--- config.mk ---
export PLATFORM = asap7
export DESIGN_NAME = mul_seq
export DESIGN_NICKNAME = d
export VERILOG_FILES = /design/src/rtl/mul_pkg.sv /design/src/rtl/mul_seq_step.sv /design/src/rtl/mul_seq.sv
export SDC_FILE = /design/constraint.sdc
export NUM_CORES = 1
export LEC_CHECK = 0
export BUFFER_PORTS_ARGS = -buffer_cell BUFx2_ASAP7_75t_R
export CORE_UTILIZATION = 54
export CORNER = BC
export CTS_CLUSTER_DIAMETER = 20
export DETAILED_ROUTE_END_ITERATION = 8
export PLACE_DENSITY = 0.78
export SLEW_MARGIN = 20
export SYNTH_ARGS = -nofsm -noshare
export SYNTH_HDL_FRONTEND = slang
export SYNTH_HIERARCHICAL = 1
export SYNTH_MINIMUM_KEEP_SIZE = 0
export SYNTH_SLANG_ARGS = --single-unit
--- constraint.sdc ---
# times in ps, capacitances in fF
create_clock -name clk -period 220 [get_ports clk]
set_input_delay 11 -clock clk [delete_from_list [all_inputs] [get_ports clk]]
set_output_delay 11 -clock clk [all_outputs]
set_load 2 [all_outputs]
--- src/rtl/mul_pkg.sv ---
// Shared definitions for the sequential shift-add multiplier:
// FSM state encodings and the default operand width.
package mul_pkg;

  localparam int DEFAULT_WIDTH = 5;

  typedef enum logic [1:0] {
    ST_IDLE = 2'd0,
    ST_RUN  = 2'd1,
    ST_DONE = 2'd2
  } state_t;

endpackage

--- src/rtl/mul_seq_step.sv ---
// One add-and-shift slice of the multiplier datapath: conditionally adds
// the multiplicand into the accumulator and shifts the multiplicand left.
module mul_seq_step #(
  parameter int PW = 10
) (
  input  logic [PW-1:0] acc,
  input  logic [PW-1:0] mcand,
  input  logic          mplier_lsb,
  output logic [PW-1:0] acc_next,
  output logic [PW-1:0] mcand_next
);

  // Add when the current multiplier bit is set; multiplicand moves up one weight.
  always_comb begin
    acc_next   = mplier_lsb ? (acc + mcand) : acc;
    mcand_next = mcand << 1;
  end

endmodule

--- src/rtl/mul_seq.sv ---
// Sequential shift-add multiplier, WIDTH x WIDTH -> 2*WIDTH, one product
// per WIDTH+1 cycles.
// Optional feature: define MUL_SEQ_SIGNED_EN for two's-complement operands
// (sign-magnitude internally, result negated on the last RUN edge).
//
// Handshake: start is sampled only in IDLE or DONE; an accepted start
// captures a/b on that edge. busy is high exactly in RUN, done is a
// one-cycle pulse in DONE during which p is valid. p holds until the next
// result is written. start during RUN is ignored, not queued.
module mul_seq
  import mul_pkg::*;
#(
  parameter int WIDTH = DEFAULT_WIDTH
) (
  input  logic               clk,
  input  logic               rst_n,
  input  logic               start,
  input  logic [WIDTH-1:0]   a,
  input  logic [WIDTH-1:0]   b,
  output logic               busy,
  output logic               done,
  output logic [2*WIDTH-1:0] p
);

  localparam int PW = 2 * WIDTH;
  localparam int CW = (WIDTH > 2) ? $clog2(WIDTH) : 1;

  state_t          state_q;
  state_t          state_d;
  logic [PW-1:0]   acc;
  logic [PW-1:0]   mcand;
  logic [WIDTH-1:0] mplier;
  logic [CW-1:0]   count;
  logic [PW-1:0]   acc_next;
  logic [PW-1:0]   mcand_next;
  logic [WIDTH-1:0] a_mag;
  logic [WIDTH-1:0] b_mag;
  logic [PW-1:0]   result;
  logic            accept;
  logic            last_run;

  assign accept   = start && ((state_q == ST_IDLE) || (state_q == ST_DONE));
  assign last_run = (state_q == ST_RUN) && (count == CW'(WIDTH - 1));
  assign busy     = (state_q == ST_RUN);
  assign done     = (state_q == ST_DONE);

`ifdef MUL_SEQ_SIGNED_EN
  logic sign;

  // Operand magnitudes; the most-negative value maps to 2^(WIDTH-1) unsigned.
  always_comb begin
    a_mag  = a[WIDTH-1] ? (~a + WIDTH'(1)) : a;
    b_mag  = b[WIDTH-1] ? (~b + WIDTH'(1)) : b;
    result = sign ? (~acc_next + PW'(1)) : acc_next;
  end

  // Sign flag captured alongside the operands.
  always_ff @(posedge clk or negedge rst_n) begin
    if (!rst_n) begin
      sign <= 1'b0;
    end else if (accept) begin
      sign <= a[WIDTH-1] ^ b[WIDTH-1];
    end
  end
`else
  // Unsigned build: operands and result pass through unchanged.
  always_comb begin
    a_mag  = a;
    b_mag  = b;
    result = acc_next;
  end
`endif

  mul_seq_step #(.PW(PW)) u_step (
    .acc        (acc),
    .mcand      (mcand),
    .mplier_lsb (mplier[0]),
    .acc_next   (acc_next),
    .mcand_next (mcand_next)
  );

  // FSM state register.
  always_ff @(posedge clk or negedge rst_n) begin
    if (!rst_n) begin
      state_q <= ST_IDLE;
    end else begin
      state_q <= state_d;
    end
  end

  // Next-state logic; DONE accepts a new start directly for back-to-back use.
  always_comb begin
    state_d = state_q;
    case (state_q)
      ST_IDLE: if (start) state_d = ST_RUN;
      ST_RUN:  if (count == CW'(WIDTH - 1)) state_d = ST_DONE;
      ST_DONE: state_d = start ? ST_RUN : ST_IDLE;
      default: state_d = ST_IDLE;
    endcase
  end

  // Datapath registers: load on accept, step every RUN cycle, publish on the last.
  always_ff @(posedge clk or negedge rst_n) begin
    if (!rst_n) begin
      acc    <= '0;
      mcand  <= '0;
      mplier <= '0;
      count  <= '0;
      p      <= '0;
    end else if (accept) begin
      acc    <= '0;
      mcand  <= {{WIDTH{1'b0}}, a_mag};
      mplier <= b_mag;
      count  <= '0;
    end else if (state_q == ST_RUN) begin
      acc    <= acc_next;
      mcand  <= mcand_next;
      mplier <= mplier >> 1;
      count  <= count + CW'(1);
      if (last_run) begin
        p <= result;
      end
    end
  end

endmodule
After elaboration in Yosys (flattened, before gate mapping)
Index checks and enable logic that the tools add are counted.
Word-level totals
  flip-flop bits (word level): 40
  bits of input ports: 13
  output and inout bits: 12
Cells by class
  $add $sub $neg: 2
  equality and inequality tests: 5
  mux-type cells: 13
  bitwise gates (word level): 1
  reduce and logical (&&, ||, !) cells: 7
Operators with widths (number)
  10-bit 2-to-1 mux: 5
  10-bit adder: 1
  5-bit 2-to-1 mux: 2
  3-bit 2-to-1 mux: 2
  2-bit one-hot mux with 3 select lines: 1
  2-bit 2-to-1 mux: 2
  3-bit by 1-bit adder with 3-bit output (second input constant): 1
  3-bit equality test (second input constant): 1
  3-bit AND reduction: 1
  2-bit by 1-bit equality test with 1-bit output (second input constant): 1
  2-bit equality test (second input constant): 1
  1-bit logical AND: 2
  2-bit logical NOT: 1
  2-bit by 1-bit inequality test with 1-bit output (second input constant): 1
  2-bit inequality test (second input constant): 1
  2-bit AND reduction: 1
  2-bit nonzero test: 1
  1-bit logical OR: 1
  1-bit 2-to-1 mux: 1
  1-bit inverter: 1

Longest topological paths before layout
Gate-level depths: netlist of run 1.
  depth after elaboration: 5
  gate-level depth with buffers: 10
  gate-level depth less buffers: 10

Modules after synthesis
The synthesis of run 1 kept the hierarchy.
By module, submodules not included
  mul_seq: instances 1, cells an instance 172, area each 26.813 µm²
  mul_seq_step: instances 1, cells an instance 106, area each 11.125 µm²

Worst setup path after synthesis of run 1
Ideal clock, no wire load.
  kind: register to register
  from: register mcand[0]
  to: register p[8]
  data arrival time: 221.1 ps
  required time: 205.3 ps
  path slack: -15.8 ps
  stages on the path, launching flop included: 11
  path buffers: 0
  cell sequence: DFFASRHQNx1 > INVx1 > AND2x2 > FAx1 > INVx1 > AOI221x1 > OA31x2 > OR4x1 > NAND3x1 > AND4x1 > AO21x1
Between the ends
  longest elaborated chain between the ends: 2
RTL lines
  start, declared: line mul_seq.sv:31  | logic [PW-1:0] mcand;
  start signal, assigned: line mul_seq.sv:112  | mcand <= {{WIDTH{1'b0}}, a_mag};
  start signal, assigned: line mul_seq.sv:117  | mcand <= mcand_next;
  10-bit adder: line mul_seq_step.sv:15  | acc_next = mplier_lsb ? (acc + mcand) : acc;
  10-bit 2-to-1 mux: line mul_seq_step.sv:15
  net acc_next[8]: line mul_seq.sv:34  | logic [PW-1:0] acc_next;
  end signal, assigned: line mul_seq.sv:121  | p <= result;
  end, declared: line mul_seq.sv:22  | output logic [2*WIDTH-1:0] p
The timed path passes the listed nets, and every way through them passes these cells.
A chain may end at the register's enable or synchronous reset.

Worst setup path in the final report of run 1
  from: register mcand[0]
  to: register p[6]
Same word-level chain as after synthesis.

==> impl_metrics.env, run 1 <==
export IMPL_status="finished, violations left"
export IMPL_violations="negative hold slack, negative setup slack"
export IMPL_hpwlAfterDp_um=477.1
export IMPL_clkSinkCount=40
export IMPL_worst_pin_slew_ps=134.3
export IMPL_p_total_mw=2.017
export IMPL_final_common_cell="INVx1"
export IMPL_critPathMaxFanout=3
export IMPL_synth_area_leaders="DFFASRHQNx1, INVx1, AO32x1, AO21x1, BUFx2"
export IMPL_htree_levels=2
export IMPL_vias_per_cell=6.666
export IMPL_drc=0
export IMPL_cts_tree="built"
export IMPL_wl_m4_um=57
export IMPL_final_cell_mix="INVx1, DFFASRHQNx1, TIEHIx1"
export IMPL_die_h_um=10.38
export IMPL_synth_top_cell_by_area="DFFASRHQNx1"
export IMPL_synthFlopType="DFFASRHQNx1"
export IMPL_finalWorstSetupSlack_ps=-11.02
export IMPL_r2r_setup_slack_ps=-11
export IMPL_layout_drive_gt1_share_pct=35.43
export IMPL_skew_ps=4.165
export IMPL_grt_pass1_vias=2495
export IMPL_wl_m3_um=354
export IMPL_grt_use_total_pct=7.744
export IMPL_ctsLongestPathBuffers=2
export IMPL_min_period_ps=231.0
export IMPL_rsz0062_at_grt="true"
export IMPL_synth_cells=278
export IMPL_clk_pin_slew_ps=30
export IMPL_yosysTopAreaCellShare_pct=39.97
export IMPL_drt_total_wl_um=658
export IMPL_critical_path_class="reg2reg"
export IMPL_slew_headroom_pct=58.03
export IMPL_maxCapViolCount=0
export IMPL_overflow=0
export IMPL_irDropWorstVdd_mv=10.04
export IMPL_numPortBuffers=24
export IMPL_cts_buffers=5
export IMPL_synth_avg_cell_area_um2=0.1365
export IMPL_p_leak_nw=21.15
export IMPL_fin_nets=363
export IMPL_utilization_pct=65.43
export IMPL_ys_async_sr_fraction_pct=100.0
export IMPL_die_area_um2=107.8
export IMPL_fmax_ghz=4.329
export IMPL_wl_per_cell_um=1.605
export IMPL_cp_arrival_ps=260
export IMPL_post_route_period_util_pct=105.0
export IMPL_grt_pass1_wl_um=1109
export IMPL_placeableCoreArea_um2=67.36
export IMPL_worstPathRequired_ps=249
export IMPL_m2_length_um=229
export IMPL_power_density_nw_per_um2=45760
export IMPL_design_area_um2=44.08
export IMPL_ys_seq_elements=40
export IMPL_yosys_warnings=33
export IMPL_area_growth_pct=16.18
export IMPL_diodes=0
export IMPL_setup_viol=6
export IMPL_num_io_pins=25
export IMPL_drt_initial_drc_count=86
export IMPL_final_cells=410
export IMPL_cp_start_kind="flip-flop"
export IMPL_row_count=30
export IMPL_seq_area_frac_synth_pct=39.97
export IMPL_initial_core_util_pct=56.32
export IMPL_grt_max_degree=41
export IMPL_hold_path_class="in2async"
export IMPL_vias=2733
export IMPL_netlist_area_um2=37.94
export IMPL_synth_cell_types=40
export IMPL_placed_cell_area_um2=42.24
export IMPL_gp_congestion=0.5598
export IMPL_clock_latency_ps=41
export IMPL_fin_hold_ws_ps=-0.3341
export IMPL_slew_viol_final=0
export IMPL_antenna_left=0
export IMPL_dp_cells=389
export IMPL_root_buffer="BUFx2"
export IMPL_die_w_um=10.38
export IMPL_hold_violations=1
export IMPL_dr_pass1_iters=4
export IMPL_worst_setup_path_end_kind="flip-flop"
-- cell usage after synthesis, types with 2 or more instances --
library cell and n:
OA21x2 11, NAND2x1 10, BUFx2 20, AO221x2 4
MAJx2 3, BUFx3 2, XNOR2x2 6, XOR2x2 7
DFFASRHQNx1 40, BUFx6f 5, AO32x2 4, OR5x1 2
OA31x2 2, AO21x1 17, AOI221x1 3, OA211x2 3
NOR2x1 5, AOI21x1 3, AND3x1 16, OR3x1 5
AND2x2 9, OR2x2 3, OAI21x1 3, INVx1 49
INVx2 2, OR4x1 2, AND4x1 11, AO221x1 7
AO32x1 13
-- registers in the layout (all words and copies together), names as in the netlist --
register and cells:
p 10, mplier 5, acc 10, state_q 2, count 3, mcand 10
-- stage by stage --
stage                     TNS [ps]  hold WS, ps  worst slack (ps)
after floorplan             -19.52       -5.904            -9.465
after global placement      -10.20        32.04            -4.560
after detailed placement    -23.44        32.11            -8.112
after CTS                   -40.56        1.887            -12.08
after global routing        -94.81       0.6259            -17.71
final                       -40.63      -0.3341            -11.02
-- kinds of logic (layout without fill, tap and decap cells) --
logic type / after synthesis / in the layout / synth area share [%]
compound gates: 74 / 74 / 24.10
xor+xnor: 13 / 13 / 5.496
fa+ha+maj: 4 / 4 / 1.576
other cells: 2 / 41 / 0.2306
simple gates: 66 / 66 / 16.26
flops: 40 / 40 / 39.97
buf+inv: 79 / 112 / 12.38
-- worst max-delay path, cell delays in order (launching register included) --
cell,delay [ps]
DFFASRHQNx1,46
INVx2,7
AND2x4,15
FAx1,19
INVx1,11
AOI221x1,20
OA31x2,29
XNOR2x2,22
AO21x1,16
AND4x1,22
AO21x1,12
-- cell type report --
type                            count  area [um^2]
Tap cell                           60        1.750
Sequential cell                    40        15.16
Inverter                           52        2.406
Clock inverter                      3       0.2624
Fill cell                         352        23.28
Clock buffer                        5       0.3645
Timing Repair Buffer               52        4.184
Multi-Input combinational cell    157        18.15
Tie cell                           41        1.793
-- report_power, final --
| group | switching (mW) | internal (mW) | total (mW) |
|---|---|---|---|
| sequential | 0.0592 | 0.445 | 0.504 |
| combinational | 0.682 | 0.688 | 1.37 |
| clock | 0.102 | 0.0408 | 0.143 |
| total | 0.843 | 1.17 | 2.02 |
-- final timing paths --
kind,from,to,cells after the start
worst max-delay path,mcand[0]$_DFFE_PN0P_,p[6]$_DFFE_PN0P_,10
worst min-delay path,rst_n,count[2]$_DFFE_PN0P_,2
worst max register to register,mcand[0]$_DFFE_PN0P_,p[6]$_DFFE_PN0P_,10
worst min register to register,p[7]$_DFFE_PN0P_,p[7]$_DFFE_PN0P_,2
max in group asynchronous,rst_n,acc[8]$_DFFE_PN0P_,2
min in group clk,a[0],mcand[0]$_DFFE_PN0P_,4
-- per-layer routing --
metal | vias to the layer above | global-route usage (%) | part of all wire, %
M7 | - | 0 | 0
M3 | 150 | 16.64 | 54
M6 | 0 | 0 | 0
M5 | 0 | 2.050 | 2.6
M1 | 1056 | - | -
M2 | 1510 | 16.57 | 35
M4 | 17 | 2.231 | 8.7
-- repair_timing --
action,CTS,global route
hold buffers,9,0
pin swaps,6,3
endpoints found under the hold margin,46,0
resized for setup,4,1
endpoints found under the setup margin,7,11
setup buffers,2,2
(Power assumes the default switching activity.)
==> run 2, diff against run 1 <==
PLACE_DENSITY = 0.75   (was 0.78)
==> impl_metrics.env, run 2 (synthesis gave the netlist of run 1 again) <==
export IMPL_dp_cells=389
export IMPL_critPathMaxFanout=3
export IMPL_worst_setup_path_end_kind="flip-flop"
export IMPL_wl_per_cell_um=1.658
export IMPL_cp_arrival_ps=260
export IMPL_multiInputGateArea_um2=18.17
export IMPL_final_cells=409
export IMPL_critical_path_class="reg2reg"
export IMPL_placeableCoreArea_um2=67.36
export IMPL_violations="negative hold slack, negative setup slack"
export IMPL_cp_start_kind="flip-flop"
export IMPL_skew_ps=3.640
export IMPL_diodes=0
export IMPL_p_leak_nw=21.23
export IMPL_slew_headroom_pct=55.66
export IMPL_min_period_ps=232.4
export IMPL_area_growth_pct=16.03
export IMPL_clock_latency_ps=40
export IMPL_die_area_um2=107.8
export IMPL_hold_path_class="in2async"
export IMPL_final_cell_mix="INVx1, DFFASRHQNx1, TIEHIx1"
export IMPL_die_w_um=10.38
export IMPL_vias=2706
export IMPL_fill_cells=386
export IMPL_fin_nets=362
export IMPL_layout_drive_gt1_share_pct=35.24
export IMPL_numPortBuffers=24
export IMPL_final_common_cell="INVx1"
export IMPL_cts_buffers=5
export IMPL_finalWorstSetupSlack_ps=-12.42
export IMPL_hpwlAfterDp_um=495.5
export IMPL_vias_per_cell=6.616
export IMPL_cts_tree="built"
export IMPL_power_density_nw_per_um2=45860
export IMPL_grt_pass1_wl_um=1162
export IMPL_irDropWorstVdd_mv=9.296
export IMPL_biggestRegsByFlops="acc: 10 flops, mcand: 10 flops, p: 10 flops"
export IMPL_initial_core_util_pct=56.32
export IMPL_root_buffer="BUFx2"
export IMPL_antenna_left=0
export IMPL_ctsLongestPathBuffers=2
export IMPL_drt_total_wl_um=678
export IMPL_drt_initial_drc_count=73
export IMPL_htree_levels=2
export IMPL_design_area_um2=44.02
export IMPL_setup_viol=6
export IMPL_clk_pin_slew_ps=28
export IMPL_clkSinkCount=40
export IMPL_worst_pin_slew_ps=141.9
export IMPL_gp_congestion=0.5496
export IMPL_grt_pass1_vias=2497
export IMPL_regArea_um2=15.16
export IMPL_fmax_ghz=4.303
export IMPL_rsz0062_at_grt="true"
export IMPL_grt_use_total_pct=8.099
export IMPL_slew_viol_final=0
export IMPL_fin_hold_ws_ps=-0.1979
export IMPL_post_route_period_util_pct=105.6
export IMPL_drc=0
export IMPL_hold_violations=1
export IMPL_worstPathRequired_ps=248
export IMPL_num_io_pins=25
export IMPL_maxCapViolCount=0
export IMPL_dp_slack_ps=-9.052
export IMPL_overflow=0
export IMPL_status="finished, violations left"
export IMPL_dr_pass1_iters=4
export IMPL_die_h_um=10.38
export IMPL_placed_cell_area_um2=42.24
export IMPL_grt_max_degree=41
export IMPL_row_count=30
[run 2: cell types whose count changed in the layout (fill, tap and decap cells not counted)]
cell     change
BUFx8        +1
INVx4        -1
AO221x2      +1
INVx2        -1
INVx1        +1
AO221x1      -1
BUFx6f       -1
[run 2: final cells by class]
class / instances / share of cell area, %
clock buffer: 6 / 1.226
clock inverter: 2 / 0.3975
multi-input combinational: 157 / 41.27
sequential: 40 / 34.45
timing repair buffer: 51 / 9.175
tie: 41 / 4.074
inverter: 52 / 5.432
tap: 60 / 3.975
[run 2: repair_timing]
item	4_1_cts	5_1_grt
setup endpoints to repair	8	12
pin swaps	6	3
resized for setup	3	1
hold endpoints to repair	46	0
setup buffers	1	2
hold buffers	9	0
[run 2: worst paths after layout]
path / slack (ps) / end / startpoint / depth (start not counted)
worst min-delay path: -0.2 / mcand[2]$_DFFE_PN0P_ / rst_n / 2
worst min register to register: 48 / p[4]$_DFFE_PN0P_ / p[4]$_DFFE_PN0P_ / 2
max in group asynchronous: 186 / acc[6]$_DFFE_PN0P_ / rst_n / 2
min in group clk: 4 / mcand[0]$_DFFE_PN0P_ / a[0] / 4
worst max-delay path: -12 / p[6]$_DFFE_PN0P_ / acc[0]$_DFFE_PN0P_ / 10
worst max register to register: -12 / p[6]$_DFFE_PN0P_ / acc[0]$_DFFE_PN0P_ / 10
[run 2: through the flow]
| stage | total power, mW | util (%) | TNS, ps |
|---|---|---|---|
| floorplan | 1.704 | - | -19.52 |
| global placement | 1.814 | 62.71 | -14.72 |
| detailed placement | 1.830 | 62.71 | -26.96 |
| CTS | 2.008 | 65.06 | -48.68 |
| global route | 2.092 | 65.35 | -88.27 |
| finish | 2.019 | 65.35 | -42.70 |
[run 2: power breakdown]
group	internal [mW]	total (mW)	switching, mW
Combinational	0.676	1.36	0.687
Clock	0.0580	0.155	0.0974
Sequential	0.445	0.500	0.0555
Total	1.18	2.02	0.840
[run 2: critical path, stage by stage (launching register included)]
cell and delay [ps]:
DFFASRHQNx1 46, INVx2 8, AND2x4 15, FAx1 18, INVx1 11, AOI221x1 21
OA31x2 29, XNOR2x2 22, AO21x1 15, AND4x1 22, AO21x1 12
[run 2: metal layers]
metal	share of wire, %	track usage [%]	vias to the layer above	wire length [um]
M7	0	0	-	0
M6	0	0	0	0
M5	1.6	1.509	0	11
M4	7.5	2.380	23	51
M3	54	17.76	146	369
M2	36	17.43	1483	244
M1	-	-	1054	-
